--- src/rtl/bcd_multi_decade_down_pkg.sv ---
// Shared types and constants for the multi-decade BCD down-counter.
package bcd_multi_decade_down_pkg;

  // Width of one BCD decade and its largest legal value.
  localparam int unsigned DigitW = 4;
  localparam logic [DigitW-1:0] BcdMax = 4'd9;

  typedef enum logic [1:0] {
    StIdle    = 2'd0,
    StRun     = 2'd1,
    StExpired = 2'd2
  } state_e;

  // True when a 4-bit field holds a legal BCD digit.
  function automatic logic bcd_digit_ok(input logic [DigitW-1:0] digit);
    return digit <= BcdMax;
  endfunction

endpackage

--- src/rtl/bcd_down_digit.sv ---
// One BCD decade: loadable, decrements on en, wraps 0 -> 9.
module bcd_down_digit
  import bcd_multi_decade_down_pkg::*;
(
  input  logic              clk,
  input  logic              reset,
  input  logic              load,
  input  logic [DigitW-1:0] d,
  input  logic              en,
  output logic [DigitW-1:0] q,
  output logic              is_zero
);

  logic [DigitW-1:0] q_d, q_q;

  // Next digit value: load wins, otherwise decrement with wrap when enabled.
  always_comb begin
    q_d = q_q;
    if (load) begin
      q_d = d;
    end else if (en) begin
      q_d = (q_q == '0) ? BcdMax : q_q - 4'd1;
    end
  end

  // Digit register.
  always_ff @(posedge clk or posedge reset) begin
    if (reset) begin
      q_q <= '0;
    end else begin
      q_q <= q_d;
    end
  end

  assign q       = q_q;
  assign is_zero = (q_q == '0);

endmodule

--- src/rtl/bcd_multi_decade_down.sv ---
// Multi-decade BCD down-counter with IDLE/RUN/EXPIRED control and load checking.
module bcd_multi_decade_down
  import bcd_multi_decade_down_pkg::*;
#(
  parameter int unsigned n = 3
) (
  input  logic              clk,
  input  logic              reset,
  input  logic              load,
  input  logic [4*n-1:0]    D_flat,
  input  logic              enable,
  output logic [4*n-1:0]    Q_flat,
  output logic              busy,
  output logic              expired,
  output logic              fdone,
  output logic              err
);

  localparam int unsigned W = DigitW * n;

  state_e state_d, state_q;
  logic   busy_d, busy_q;
  logic   expired_d, expired_q;
  logic   fdone_d, fdone_q;
  logic   err_d, err_q;

  logic         load_valid;
  logic         load_ok;
  logic         dec;
  logic         q_is_one;
  logic [n-1:0] zero;
  logic [n:0]   lower_zero;

  // A load is accepted only if every decade is a legal BCD digit.
  always_comb begin
    load_valid = 1'b1;
    for (int i = 0; i < n; i++) begin
      if (!bcd_digit_ok(D_flat[DigitW*i +: DigitW])) begin
        load_valid = 1'b0;
      end
    end
  end

  assign load_ok  = load & load_valid;
  // lower_zero[n] guards against ever wrapping an all-zero count to all-9s.
  assign dec      = (state_q == StRun) & enable & ~load & ~lower_zero[n];
  assign q_is_one = (Q_flat == W'(1));

  assign lower_zero[0] = 1'b1;

  for (genvar i = 0; i < n; i++) begin : g_digit
    assign lower_zero[i+1] = lower_zero[i] & zero[i];

    bcd_down_digit u_digit (
      .clk     (clk),
      .reset   (reset),
      .load    (load_ok),
      .d       (D_flat[DigitW*i +: DigitW]),
      .en      (dec & lower_zero[i]),
      .q       (Q_flat[DigitW*i +: DigitW]),
      .is_zero (zero[i])
    );
  end

  // Next state and next registered flags; load has priority over counting.
  always_comb begin
    state_d = state_q;
    fdone_d = 1'b0;
    err_d   = 1'b0;
    if (load) begin
      if (!load_valid) begin
        err_d = 1'b1;
      end else if (D_flat == '0) begin
        state_d = StExpired;
      end else begin
        state_d = StRun;
      end
    end else if (dec && q_is_one) begin
      state_d = StExpired;
      fdone_d = 1'b1;
    end
    busy_d    = (state_d == StRun);
    expired_d = (state_d == StExpired);
  end

  // State and output registers.
  always_ff @(posedge clk or posedge reset) begin
    if (reset) begin
      state_q   <= StIdle;
      busy_q    <= 1'b0;
      expired_q <= 1'b0;
      fdone_q   <= 1'b0;
      err_q     <= 1'b0;
    end else begin
      state_q   <= state_d;
      busy_q    <= busy_d;
      expired_q <= expired_d;
      fdone_q   <= fdone_d;
      err_q     <= err_d;
    end
  end

  assign busy    = busy_q;
  assign expired = expired_q;
  assign fdone   = fdone_q;
  assign err     = err_q;

endmodule

--- config.mk ---
export PLATFORM = asap7
export DESIGN_NAME = bcd_multi_decade_down
export DESIGN_NICKNAME = d
export VERILOG_FILES = /design/src/rtl/bcd_multi_decade_down_pkg.sv /design/src/rtl/bcd_down_digit.sv /design/src/rtl/bcd_multi_decade_down.sv
export SDC_FILE = /design/constraint.sdc
export NUM_CORES = 1
export LEC_CHECK = 0
export BUFFER_PORTS_ARGS = -buffer_cell BUFx3_ASAP7_75t_R
export CORE_UTILIZATION = 55
export CORNER = BC
export DETAILED_ROUTE_END_ITERATION = 12
export PLACE_DENSITY = 0.86
export SLEW_MARGIN = 30
export SYNTH_ARGS = -nofsm -noshare
export SYNTH_HDL_FRONTEND = slang
export SYNTH_SLANG_ARGS = --single-unit
--- constraint.sdc ---
# times in ps, capacitances in fF
create_clock -name clk -period 340 [get_ports clk]
set_input_delay 17 -clock clk [delete_from_list [all_inputs] [get_ports clk]]
set_output_delay 17 -clock clk [all_outputs]
set_load 2 [all_outputs]
Word level (Yosys, flattened, before mapping)
Index checks and enable logic that the tools add are counted.

Input bits: 16. Memories: 0. Bits in read-only memories: 0. Register bits: 18. Latch bits: 0. RAM bits: 0.

Multiply operators: 0. Div/mod/pow operators: 0. Reduce and logical (&&, ||, !) cells: 8. Add/subtract/negate cells: 3. Shifts and indexed selects: 0. Bitwise logic cells: 10. $lt $le $gt $ge: 3. Muxes and demuxes: 20. Equal/unequal tests: 4.

Operators by type and width (number): 2-to-1 mux 4 bit (9); == test 12 x 1 -> 1 bit, second input constant (1); <= comparator 4 bit, second input constant (3); zero test 12 bit (1); zero test 4 bit (3); subtractor 4 x 1 -> 4 bit, second input constant (3); bitwise AND 1 bit (8); 2-to-1 mux 2 bit (4); 2-to-1 mux 1 bit (7); nonzero test 2 bit (3); == test 2 x 1 -> 1 bit, second input constant (2); == test 2 bit, second input constant (1); NOT 1 bit (2); logical AND 1 bit (1).

Depth between registers and ports, before layout
Gate-level depths: netlist (run 1).

Depth after elaboration: 9. Gate-level depth with buffers: 6. Depth with buffers taken out: 4.

By module
A second synthesis (run 1) with hierarchy kept.

Cell total of the unflattened synthesis: 138. Area total of the unflattened synthesis: 18.021 um^2.

Modules (own cells, without submodules): bcd_down_digit (cells each 30, area each 4.053 um^2, instances 3); bcd_multi_decade_down (cells each 48, area each 5.861 um^2, instances 1).

Worst setup path before layout (run 1)
No wires, ideal clock.

Kind: register -> register. Start point: register g_digit[0].u_digit.q_q[2]. End point: register state_q[1]. Setup slack: 164.4 ps. Data arrival time: 161.0 ps. Clock period less this slack: 175.6 ps. Buffers on the path: 0. Cell stages (with the launch flop): 5. Library setup time: 14.7 ps. Cell sequence: DFFASRHQNx1 -> AND4x2 -> AND3x1 -> AO32x1 -> OA21x2.

Longest elaborated chain between the ends: 8. Elaborated cells between the ends (all ways): 9. Classes of those cells: 1 x eq/ne; 2 x mux; 4 x bitwise; 2 x reduce/logical.

RTL lines: start, declared (line bcd_down_digit.sv:14) `logic [DigitW-1:0] q_d, q_q;`; start signal, assigned (line bcd_down_digit.sv:31) `q_q <= q_d;`; zero test 4 bit (line bcd_down_digit.sv:36) `assign is_zero = (q_q == '0);`; bitwise AND 1 bit (2 in series) (line bcd_multi_decade_down.sv:52) `assign lower_zero[i+1] = lower_zero[i] & zero[i];`; NOT 1 bit (line bcd_multi_decade_down.sv:46) `assign dec = (state_q == StRun) & enable & ~load & ~lower_zero[n];`; bitwise AND 1 bit (line bcd_multi_decade_down.sv:46); logical AND 1 bit * (line bcd_multi_decade_down.sv:78) `end else if (dec && q_is_one) begin`; 2-to-1 mux 2 bit * (line bcd_multi_decade_down.sv:78); 2-to-1 mux 2 bit * (line bcd_multi_decade_down.sv:70) `if (load) begin`; named net state_d[1] (line bcd_multi_decade_down.sv:21) `state_e state_d, state_q;`; end signal, assigned (line bcd_multi_decade_down.sv:89) `state_q <= StIdle;`; end signal, assigned (line bcd_multi_decade_down.sv:95) `state_q <= state_d;`; end, declared (line bcd_multi_decade_down.sv:21).

The timed path passes the listed nets; every way through them passes the cells marked *. A chain may end at the register's enable or synchronous reset.

Worst setup path in the final report (run 1)
Start point: register g_digit[0].u_digit.q_q[0]. End point: register g_digit[1].u_digit.q_q[3].

Longest elaborated chain between the ends: 7.

RTL lines: zero test 4 bit * (line bcd_down_digit.sv:36); bitwise AND 1 bit (2 in series) (line bcd_multi_decade_down.sv:52); NOT 1 bit (line bcd_multi_decade_down.sv:46); bitwise AND 1 bit (line bcd_multi_decade_down.sv:46); bitwise AND 1 bit * (line bcd_multi_decade_down.sv:59) `.en (dec & lower_zero[i]),`; nonzero test 2 bit (no source line) *; end signal, assigned (line bcd_down_digit.sv:31); end, declared (line bcd_down_digit.sv:14).

Mark *: on every way between the ends. The rest lies on a longest branch, timed or not.

==> results summary, run 1 <==
The tightest hold margin came out at 3.053 ps. After detailed placement, the design holds a cell count of 238. Subtracting the final worst setup slack from the clock period gives 191.5 ps. The total wirelength of the detailed-routed design came out at 463 um. The classification of the worst setup path is register to register. The depth of the CTS H-tree came out at 1. The die width is 8.141 um.

The area added between synthesis and finish is 24.67%. The final design area excluding fillers came out at 25.86 um2. The combined flip-flop and latch cell area is 6.823 um2. The class of the most critical hold timing path is input pin to async pin. The pre-CTS setup slack is 154.0 ps. The worst path uses 56.32% of the clock period. Power spread over the standard cell area amounts to 11640 nW/um2. The switching power as a share of total power is 39.00%.

Cells with a size suffix above 1 make up 43.14% of the layout. The net switching component of the power is 0.1174 mW. The overall power after layout is 0.3011 mW.

Cells fill 71.36% of the core in the end. In this run the static leakage power is 12.74 nW. Among all stages on the critical path, the largest delay is contributed by DFFASRHQNx1_ASAP7_75t_R. The total number of vias is 1703. The non-filler instance count after layout is 248.

The length of the first detailed-routing pass in iterations came out at 2. The endpoint type of the worst setup path is a register. The per-cell routed wire length came out at 1.867 um. Together, buffers and inverters on the worst path number 0. The library cell appearing most often on the critical path is AO31x2_ASAP7_75t_R. In the synthesized netlist, the number of instances is 150. The count of cell types in the netlist came out at 36.

Clock tree synthesis inserted a total of 3 buffers. The biggest area consumer among synthesized cells is DFFASRHQNx1_ASAP7_75t_R. The net count of the finished layout is 221. TritonCTS built the clock tree. The worst reg-to-reg path cell count is 4. The average vias per placed instance came out at 6.867.

Of the total power, combinational logic draws 45.1%. The highest clock rate is 5222 MHz. The final-report max-slew violation count was 0. The number of global-route vias before repair came out at 1580.

The remaining antenna violation count is 0. Fill cells in the final layout number 196. The synthesized area per cell came out at 0.1383 um2. The count of state elements after synthesis came out at 18.

The antenna diode count is 0. In this run the core area contains 22 standard-cell rows. The first global-routing pass estimated 748 um of wire.

After floorplanning, the core was sized to cover 36.25 um2. The depth of the critical timing path with buffers and inverters included came out at 4. Yosys instantiated no cell more often than INVx1_ASAP7_75t_R.

By count the netlist is led by 27 x INVx1_ASAP7_75t_R, 18 x DFFASRHQNx1_ASAP7_75t_R, 11 x AND2x2_ASAP7_75t_R. The total half-perimeter wirelength after legalization and detailed placement is 364.9 um. Counting along the longest clock path gives a buffer depth of 2.

Port buffering added 31 buffers. Along the worst path, the maximum fanout reaches 8. The worst path setup slack after routing came out at 148.5 ps.

The violation count after the first detailed-routing iteration came out at 63. The critical path goes through AND4x2, AND5x2, AO31x2, AO31x2. STA puts the critical path data arrival time at 212 ps.

The tool flagged a number of max-cap violations equal to 0. The die outline height came out at 8.141 um. The flip-flop cell with the highest count after synthesis is DFFASRHQNx1_ASAP7_75t_R. The maximum number of pins on one net before global-route repair came out at 19.

The initial core utilization came out at 57.24%. The clock-pin slew on the worst setup and hold paths is 24 ps. The post-route setup TNS came out at 0 ps. Of the synthesized area, sequential elements account for 32.89%. Sorting the synthesized cells by area gives the leading types as DFFASRHQNx1_ASAP7_75t_R 33%, AO31x2_ASAP7_75t_R 6.7%, INVx1_ASAP7_75t_R 5.7%. The final count of hold timing violations came to 0. Measured against its own limit, the worst slew margin works out to 65.04%.

The clock latency on the worst-skew pair came out at 34 ps. The area of the die is 66.28 um2. VDD sags by at most 3279 uV. The share of flip-flops with an asynchronous set or reset after synthesis is 100.0%.

Pin placement for this block handled 32 I/O pins. For this run, design rule violations remaining after detail routing come to 0. Clock tree synthesis selected as its root buffer the cell BUFx2_ASAP7_75t_R. Setup repair after global routing left no endpoint under its margin. The required arrival time at the worst endpoint came out at 361 ps. The count of buffers added by post-CTS timing repair for setup is 0. The total overflow left after global routing is 0.

The aggregate global-route resource usage came out at 8.844%. After synthesis, the largest area contributor takes up 32.89% of total cell area. The multi-input combinational cells in the finished layout cover a total of 12.12 um2. Per report_power, the sequential group accounts for 38.2% of the total.

The startpoint type of the worst setup path is a register. The largest delay contributor family on the critical path is simple AND/OR/NAND/NOR gates. The routability congestion estimate from global placement is 0.5060. Across the routed clock network, the largest skew measured is 3.179 ps. The area of the mapped netlist is 20.75 um2. The start of the worst register-to-register path is g_digit[0].u_digit.q[0]$_DFFE_PP0P_. The flow ran to the end, and the final reports show no timing, DRC or antenna violations. For this run, the number of Yosys warnings is 1.

The internal power is 0.1836 mW. The slew at the pin closest to its max-slew limit came out at 111.9 ps. The number of clock sinks is 18. In this design, the stage delay of the slowest critical-path cell is 68 ps. The launch point of the critical path is g_digit[0].u_digit.q[0]$_DFFE_PP0P_. The clock share of power is 16.7%. The area of placed instances is 25.03 um2. Setup violations remaining at the end of the flow were counted as 0.
[timing repair]
action | 4_1_cts | 5_1_grt
hold buffers | 6 | 0
endpoints found under the hold margin | 6 | 0
resized for setup | 0 | 0
endpoints found under the setup margin | 0 | 0
[cell usage in the layout, fill, tap and decap left out, drive strengths merged, types with 2 or more instances in the layout]
| master | n |
|---|---|
| BUF | 41 |
| INV | 29 |
| DFFASRHQN | 18 |
| TIEHI | 18 |
| AND2 | 11 |
| AND4 | 9 |
| OA21 | 7 |
| OR4 | 7 |
| NAND2 | 7 |
| OR5 | 6 |
| AO31 | 6 |
| OAI21 | 5 |
| AND3 | 4 |
| OA211 | 4 |
| OR2 | 4 |
| OA31 | 4 |
| AND5 | 4 |
| AO21 | 3 |
| AOI22 | 3 |
| AO22 | 3 |
| OR3 | 2 |
| AO32 | 2 |
| NOR2 | 2 |
[routing by layer]
layer	GRT usage, %	routed length (um)	vias to the layer above
M5	2.924	18	0
M6	0	0	0
M3	17.79	232	155
M1	-	-	641
M7	0	0	-
M2	20.14	144	885
M4	2.291	68	22
[cells by family after synthesis]
kind of cell | after synthesis | synth area share, %
buffers and inverters | 33 | 8.503
AO/OA/AOI/OAI | 40 | 27.90
flip-flops | 18 | 32.89
other | 1 | 0.2108
AND/OR/NAND/NOR | 58 | 30.50
[power by group through the flow]
stage	Combinational, mW	Sequential [mW]	Clock, mW
2_1_floorplan	0.102	0.110	0
3_3_place_gp	0.132	0.116	0
3_5_place_dp	0.134	0.117	0
4_1_cts	0.136	0.115	0.0510
5_1_grt	0.140	0.117	0.0540
6_report	0.136	0.115	0.0503
[path summary, 6_finish.rpt]
kind	endpoint	slack [ps]
max in group asynchronous	busy$_DFF_PP0_	315
setup reg to reg	g_digit[1].u_digit.q[3]$_DFFE_PP0P_	149
min in group clk	g_digit[2].u_digit.q[0]$_DFFE_PP0P_	3
setup / recovery	g_digit[1].u_digit.q[3]$_DFFE_PP0P_	149
hold / removal	g_digit[2].u_digit.q[0]$_DFFE_PP0P_	3
hold reg to reg	expired$_DFF_PP0_	61
[cell type report]
cell class	count	area share, %
clock buffer	4	1.522
inverter	29	5.073
multi-input combinational	98	46.84
sequential	18	26.38
tap	44	4.961
tie	18	3.044
timing repair buffer	37	12.18
[state kept, by name (all words and copies together) (netlist names)]
signal and cells:
state_q 2, busy 1, fdone 1, err 1, expired 1, g_digit.u_digit.q 12
Note: power is estimated with default switching activity, not from simulation.
==> inputs of run 2 (changes only) <==
- ABC_AREA: default -> 1
- PLACE_DENSITY: 0.86 -> 0.85
- clock period: 340 -> 180 ps (I/O delays scaled with it)
==> run 2 against run 1 <==
  * Count of clock-buffer cells in the layout fell by 1
  * Critical path depth rose by 4
  * First-iteration DRC count fell by 54%
  * Die area rose by 8.4%
  * Area after synthesis rose by 11%
  * Setup slack got worse by 150 ps
  * Fmax rose by 8.4%
  * Core utilization rose by 6.4 points
  * Non-clock buffer count rose by 29
  * Clock skew fell by 0.72 ps
  * Largest power group unchanged
  * Total power rose to 3.7 times the previous value
  * Synthesized cell count rose by 29%
==> results summary, run 2 <==
The die width is 8.475 um (+4.1%). The number of buffers inserted during clock tree synthesis came out at 3 (unchanged). The total number of vias is 1792 (+5.2%). The number of rows in the core area came out at 23 (+4.5%). The worst reg-to-reg path cell count came out at 8 (+4). The area added between synthesis and finish is 34.45%. The commonest cells after synthesis are 36 x NAND2x1_ASAP7_75t_R, 31 x NOR2x1_ASAP7_75t_R, 28 x INVx1_ASAP7_75t_R.

By area the synthesized netlist is led by DFFASRHQNx1_ASAP7_75t_R 30%, NAND2x1_ASAP7_75t_R 14%, NOR2x1_ASAP7_75t_R 12%. The fill cell total of the finished layout came to 222 (+13%). The placeable core region was 39.91 um2 (+10%).

CTS placed an instance of BUFx2_ASAP7_75t_R at the clock tree root. The register-to-register setup slack was 3 ps (-145 ps). The total setup violations reported at the end of the flow was 0 (unchanged). The hold-critical path depth is 4. The count of state elements after synthesis came out at 18 (unchanged). The proportion of netlist area held by the largest area contributor came out at 29.58% (-3.3 points). The number of max-cap violations is 0 (unchanged). The largest fanout of any net on the critical path came out at 4 (-4). The pre-CTS setup slack is 0.2180 ps (-153.8 ps). The per-cell routed wire length is 1.360 um (-27%). The number of I/O port buffers was 31 (unchanged). The start of the worst register-to-register path is g_digit[1].u_digit.q[1]$_DFFE_PP0P_. The highest clock rate was 5662 MHz (+8.4%). The relative slew slack is 65.48% (+0.45 points).

The antenna diode count is 0 (unchanged). Setup repair after global routing could not meet its margin everywhere. The post-layout net count was 294 (+33%). The final count of hold timing violations is 0 (unchanged). The total area of multi-input combinational cells came to 14.42 um2 (+19%).

For this run, the leading register cell type out of synthesis is DFFASRHQNx1_ASAP7_75t_R. The classification of the worst setup path is register to register. The maximum vdd ir drop came to 12320 uV (+280%).

STA classifies the critical path startpoint as a register. The violation count after the first detailed-routing iteration is 29 (-54%). The leftover overflow at the end of global routing came out at 0 (unchanged). The final critical delay including setup and external delays is 176.6 ps (-14.88 ps). The initial core utilization was 57.80% (+0.56 points).

The leakage power summed over all cells is 17.95 nW (+41%). Summed over all instances, the cell type with the most area after synthesis is DFFASRHQNx1_ASAP7_75t_R. The clock-pin slew on the worst setup and hold paths came out at 22 ps (-2 ps). The worst path setup slack after routing came to 3.397 ps (-145.1 ps). The clock latency on the worst-skew pair came to 33 ps (about the same). The routed wire length on M4 came out at 41 um (-40%). The final-report max-slew violation count came out at 0 (unchanged). The global-route M3 utilization came out at 17.92% (+0.13 points). The share of flip-flops with an asynchronous set or reset after synthesis came to 100.0% (unchanged). The fraction of the yosys area taken by sequential cells came out at 29.58% (-3.3 points). The global-route M4 utilization is 2.621% (+0.33 points). The maximum number of pins on one net before global-route repair came out at 19 (unchanged). The die outline height came out at 8.475 um (+4.1%). The required arrival time at the worst endpoint was 200 ps (-161 ps). The fraction of final layout cells with drive strength greater than 1 was 38.04% (-5.1 points).

The area of the die is 71.83 um2 (+8.4%). The count of unresolved DRC violations after routing came out at 0 (unchanged). The number of clock sinks was 18 (unchanged). The length of the first detailed-routing pass in iterations came out at 2 (unchanged).

The number of global-route vias before repair was 1706 (+8.0%). The number of ports placed on the die boundary came out at 32 (unchanged). The class of the most critical hold timing path is input pin to register. The routability congestion estimate from global placement was 0.5049 (-0.22%).

The flow ran to the end, and the final reports show no timing, DRC or antenna violations. Yosys instantiated no cell more often than NAND2x1_ASAP7_75t_R. The remaining antenna violation count came out at 0 (unchanged). The number of warning messages in the yosys log came out at 1 (unchanged). The global-route wire length before repair was 731 um (-2.3%). The library cells used most frequently in the layout, excluding fill and tap cells, are 57 x BUFx3_ASAP7_75t_R, 36 x NAND2x1_ASAP7_75t_R, 29 x NOR2x1_ASAP7_75t_R. The flip-flop count of the largest register after layout is 12 (unchanged).

Following the worst setup path forward leads to its endpoint at expired$_DFF_PP0_. The slew at the pin closest to its max-slew limit came out at 110.5 ps (-1.427 ps). The clock skew after layout was 2.458 ps (-0.7204 ps). The total half-perimeter wirelength after legalization and detailed placement is 355.6 um (-2.5%). The library cell used most frequently in the layout, excluding fill and tap cells, is BUFx3_ASAP7_75t_R. The depth of the CTS H-tree is 1 (unchanged). The area of the mapped netlist is 23.07 um2 (+11%).

The synthesized area per cell came to 0.1195 um2 (-14%). The count of mapped cells out of synthesis came out at 193 (+29%). The M3 layer wire length in the routed design came out at 230 um (-0.86%). TritonCTS built the clock tree. The combined flip-flop and latch cell area is 6.823 um2 (unchanged). The worst setup path is captured at a register.

The total wirelength of the detailed-routed design is 438 um (-5.4%). The capture instance of the worst register-to-register path is expired$_DFF_PP0_. The launch point of the critical path is g_digit[1].u_digit.q[1]$_DFFE_PP0P_. The share of the cycle needed by the critical path after routing is 98.11% (+42 points). The global routing stage identified its most utilized layer as M3.

The M2 track demand over resource in global routing is 16.45% (-3.7 points). The count of cell types in the netlist came out at 22 (-39%). The maximum clock path buffer count was 2 (unchanged). The fraction of the core area covered by cells at the end of the flow came out at 77.71% (+6.4 points).

The wire length on M2 came out at 149 um (+3.5%). The aggregate global-route resource usage came out at 8.163% (-0.68 points). The average vias per placed instance is 5.565 (-19%). The power per standard cell area is 35590 nW/um2 (+210%). The data arrival time of the worst path was 197 ps (-15 ps).
run 2: cell count changes after synthesis, sizes merged, moves of 6 or more:
cell / delta
NAND2: +34
AOI21: +9
NOR2: +33
AO31: -6
OA21: -6
OAI21: +16
OR4: -6
AND4: -9
OR5: -6
run 2: kinds of logic after synthesis:
logic type,share of synthesized area [%]
AND/OR/NAND/NOR,42.10
flip-flops,29.58
XOR/XNOR,2.086
other,0.1896
AO/OA/AOI/OAI,17.26
buffers and inverters,8.786
run 2: per-stage QoR:
stage / setup TNS [ps] / std cells / instance area (um2) / hold WS (ps) / total power, mW
global placement: 0 / 302 / 29.09 / 24.58 / 0.9743
CTS: 0 / 314 / 30.05 / 0.05106 / 1.059
detailed placement: 0 / 302 / 29.09 / 24.81 / 0.9801
global route: -9.910 / 322 / 31.01 / 0.7380 / 1.147
floorplan: -58.25 / 210 / 23.87 / 10.49 / 0.7745
finish: 0 / 322 / 31.01 / 0.6279 / 1.104
run 2: layout make-up:
type                    instances  share of cell area [%]
flip-flops and latches         18                   22.00
well taps                      46                   4.325
inverters                      34                   5.266
multi-input cells             137                   46.50
clock buffers                   3                  0.7052
tie cells                      18                   2.539
repair buffers                 66                   18.66
run 2: layer usage:
metal / share of wire [%] / vias to the layer above
M1: - / 733
M6: 0 / 0
M4: 9.4 / 17
M7: 0 / -
M5: 3.9 / 0
M2: 34 / 948
M3: 53 / 94
run 2: how the worst min path moves through the flow:
stage / from / endpoint
2_1_floorplan: D_flat[0] / g_digit[0].u_digit.q[0]$_DFFE_PP0P_
3_3_place_gp: D_flat[0] / g_digit[0].u_digit.q[0]$_DFFE_PP0P_
3_5_place_dp: D_flat[0] / g_digit[0].u_digit.q[0]$_DFFE_PP0P_
4_1_cts: D_flat[5] / g_digit[1].u_digit.q[1]$_DFFE_PP0P_
5_1_grt: D_flat[9] / g_digit[2].u_digit.q[1]$_DFFE_PP0P_
6_report: D_flat[5] / g_digit[1].u_digit.q[1]$_DFFE_PP0P_
run 2: critical path: stages, from the launching register on:
cell                     delay [ps]
DFFASRHQNx1_ASAP7_75t_R          51
NAND2x2_ASAP7_75t_R              17
NOR2x2_ASAP7_75t_R               13
NAND2x2_ASAP7_75t_R              13
OAI21x1_ASAP7_75t_R              13
BUFx3_ASAP7_75t_R                19
OAI21x1_ASAP7_75t_R              12
OAI21x1_ASAP7_75t_R              12
NOR2x1_ASAP7_75t_R               10
run 2: where the power goes:
| group | internal [mW] | switching, mW |
|---|---|---|
| Clock | 0.0228 | 0.0449 |
| Combinational | 0.372 | 0.413 |
| Sequential | 0.203 | 0.0479 |
| Total | 0.598 | 0.506 |
run 2: repair_timing:
action / 4_1_cts / 5_1_grt
setup buffers: 2 / 8
endpoints found under the setup margin: 5 / 14
resized for setup: 0 / 3
hold buffers: 7 / 0
pin swaps: 2 / 13
hold endpoints to repair: 16 / 0
==> inputs of run 3 (changes only) <==
- GPL_TIMING_DRIVEN: default -> 0
==> run 3 against run 2 <==
  * Routed wire length fell by 0.68%
  * Setup slack lost 2.3 ps
  * Non-clock buffer count is 3 higher
  * Fmax fell by 1.3%
==> results summary, run 3 (synthesis gave the netlist of run 2 again) <==
The flow ran to the end, and the final reports show no timing, DRC or antenna violations. The remaining antenna violation count is 0 (unchanged). The die width is 8.475 um (unchanged). The global-route wire length before repair was 719 um (-1.6%). The share of the cycle needed by the critical path after routing came to 99.37% (+1.3 points).

The startpoint type of the worst setup path is a register. The number of rows in the core area was 23 (unchanged). The length of the first detailed-routing pass in iterations came to 3 (+1). The largest fanout of any net on the critical path was 5 (+1).

The post-layout net count came to 297 (+1.0%). Among all stages on the critical path, the largest delay is contributed by DFFASRHQNx1_ASAP7_75t_R. The count of buffering cells on the critical path with inverters included is 1 (unchanged). The number of ports placed on the die boundary is 32 (unchanged).

The post-route setup TNS came to 0 ps (unchanged). The total wirelength of the detailed-routed design is 435 um (-0.68%). The net switching component of the power came out at 0.5196 mW (+2.8%). The number of clock sinks is 18 (unchanged).

The maximum clock path buffer count came to 2 (unchanged). The switching power as a share of total power was 45.14% (-0.67 points). The flip-flop count of the largest register after layout came out at 12 (unchanged).

The total number of vias is 1801 (+0.50%). The tree is rooted in a BUFx2_ASAP7_75t_R. The data arrival time of the worst path came to 200 ps (+4 ps). The overall power after layout came out at 1.151 mW (+4.3%). The count of unresolved DRC violations after routing is 0 (unchanged). The critical path is of the register to register type. The required arrival time at the worst endpoint came to 202 ps (about the same).

The number of buffers inserted during clock tree synthesis is 3 (unchanged). The die outline height was 8.475 um (unchanged). The aggregate global-route resource usage came out at 7.960% (-0.20 points). The sequential power share came to 22.2% (-0.5 points). The final count of hold timing violations came to 0 (unchanged). The slew at the pin closest to its max-slew limit was 116.7 ps (+6.290 ps).

The average vias per placed instance is 5.525 (-0.73%). The placeable core region is 39.91 um2 (unchanged). The power share of the combinational group is 69.4% (-1.7 points). The number of I/O port buffers is 30 (-3.2%). The wire length on M2 came out at 155 um (+4.0%). TritonCTS built the clock tree.

The tightest hold margin came out at 0.5619 ps (-0.06593 ps). The delay contributed by the slowest stage of the critical path is 53 ps (about the same). The final-report max-slew violation count is 0 (unchanged). The relative slew slack came out at 63.52% (-2.0 points).

The number of max-cap violations is 0 (unchanged). The violation count after the first detailed-routing iteration came out at 20 (-31%). The clock share of power came out at 8.4% (+2.3 points). STA classifies the critical path endpoint as a register.

Leaving out fill and tap cells, the most frequent cell in the layout is BUFx3_ASAP7_75t_R. The antenna diode count is 0 (unchanged). The highest clock rate is 5591 MHz (-1.3%). The M3 layer wire length in the routed design was 229 um (-0.43%). The area of the die is 71.83 um2 (unchanged).

The routability congestion estimate from global placement is 0.4817 (-4.6%). The total setup violations reported at the end of the flow is 0 (unchanged). The power per standard cell area is 36250 nW/um2 (+1.8%). The leakage power summed over all cells is 18.76 nW (+4.5%). Broken down by cell family, the worst path's largest delay share belongs to flip-flops. The initial core utilization is 57.80% (unchanged). The maximum vdd ir drop is 13150 uV (+6.7%). The leftover overflow at the end of global routing came out at 0 (unchanged). The depth of the CTS H-tree is 1 (unchanged). The clock-pin slew on the worst setup and hold paths came out at 25 ps (+2 ps). The maximum number of pins on one net before global-route repair came to 19 (unchanged). The final critical delay including setup and external delays came out at 178.9 ps (+2.254 ps). The clock latency on the worst-skew pair was 34 ps (about the same). The number of global-route vias before repair is 1718 (+0.70%). The fraction of final layout cells with drive strength greater than 1 came out at 40.00% (+2.0 points). The class of the most critical hold timing path is input pin to register. The clock skew after layout was 2.460 ps (+0.001850 ps).

The critical path goes through NAND2x2, NOR2x2, NAND2x2, OAI21x1, OAI21x1, BUFx6f, OAI21x1, NAND2x1. The routed wire length on M4 came out at 37 um (-9.8%). Setup repair after global routing could not meet its margin everywhere. The total half-perimeter wirelength after legalization and detailed placement came out at 326.4 um (-8.2%).

The area growth from synthesis to layout is 37.67%. The cell that appears most often on the critical path is OAI21x1_ASAP7_75t_R. The internal power is 0.6315 mW (+5.6%). Leaving out fill and tap cells, the most frequent cells in the layout are 50 x BUFx3_ASAP7_75t_R, 33 x NAND2x1_ASAP7_75t_R, 29 x NOR2x1_ASAP7_75t_R. The per-cell routed wire length came to 1.334 um (-1.9%).
==> run 3: cell types whose count changed in the layout (fill, tap and decap cells not counted), sizes merged <==
cell	change
BUF	+4
==> run 3: tightest hold or removal path: stages <==
cell and delay [ps]:
BUFx2_ASAP7_75t_R 11, BUFx3_ASAP7_75t_R 14, AOI21x1_ASAP7_75t_R 9, OAI21x1_ASAP7_75t_R 7
==> run 3: metrics by stage <==
step                      std cells  cell area (um2)  setup slack, ps  util, %
after CTS                       316            30.65           0.2975    76.80
final                           326            31.76            1.142    79.58
after floorplan                 210            23.87           -9.662        -
after detailed placement        286            27.83           -24.91    69.75
after global routing            326            31.76           -6.472    79.58
after global placement          286            27.83           -22.92    69.75
==> run 3: repair_timing <==
| item | 4_1_cts | 5_1_grt |
|---|---|---|
| pin swaps | 10 | 15 |
| setup buffers | 16 | 7 |
| setup endpoints to repair | 13 | 13 |
| hold endpoints to repair | 24 | 3 |
| gates resized for setup | 2 | 5 |
| hold buffers | 10 | 3 |
==> run 3: layout make-up <==
cell class | instances | area (um2)
buffer | 3 | 0.4082
clock buffer | 4 | 0.3937
fill | 219 | 8.150
inverter | 34 | 1.648
multi-input combinational | 137 | 14.59
sequential | 18 | 6.823
tap | 46 | 1.341
tie | 18 | 0.7873
timing repair buffer | 66 | 5.759
==> run 3: path summary, 6_finish.rpt <==
check	cells past startpoint	start	slack (ps)	endpoint
worst max-delay path	8	g_digit[0].u_digit.q[2]$_DFFE_PP0P_	1	g_digit[1].u_digit.q[1]$_DFFE_PP0P_
worst min-delay path	4	D_flat[2]	0.6	g_digit[0].u_digit.q[2]$_DFFE_PP0P_
worst max register to register	8	g_digit[0].u_digit.q[2]$_DFFE_PP0P_	1	g_digit[1].u_digit.q[1]$_DFFE_PP0P_
worst min register to register	3	g_digit[2].u_digit.q[2]$_DFFE_PP0P_	58	g_digit[2].u_digit.q[2]$_DFFE_PP0P_
max in group asynchronous	3	reset	149	busy$_DFF_PP0_
min in group asynchronous	3	reset	8	g_digit[1].u_digit.q[3]$_DFFE_PP0P_
==> run 3: per-layer routing <==
metal  GRT usage, %  vias to the layer above  share of wire [%]
M1                -                      740                  -
M4            2.382                       18                8.5
M6                0                        0                  0
M2            16.03                      956                 36
M3            17.60                       87                 53
M7                0                        -                  0
M5            2.563                        0                2.8
==> run 3: power groups by stage <==
stage	registers (mW)	logic (mW)	clock network [mW]
floorplan	0.259	0.515	0
global placement	0.262	0.627	0
detailed placement	0.264	0.632	0
CTS	0.253	0.747	0.0975
global route	0.259	0.832	0.102
finish	0.255	0.799	0.0972
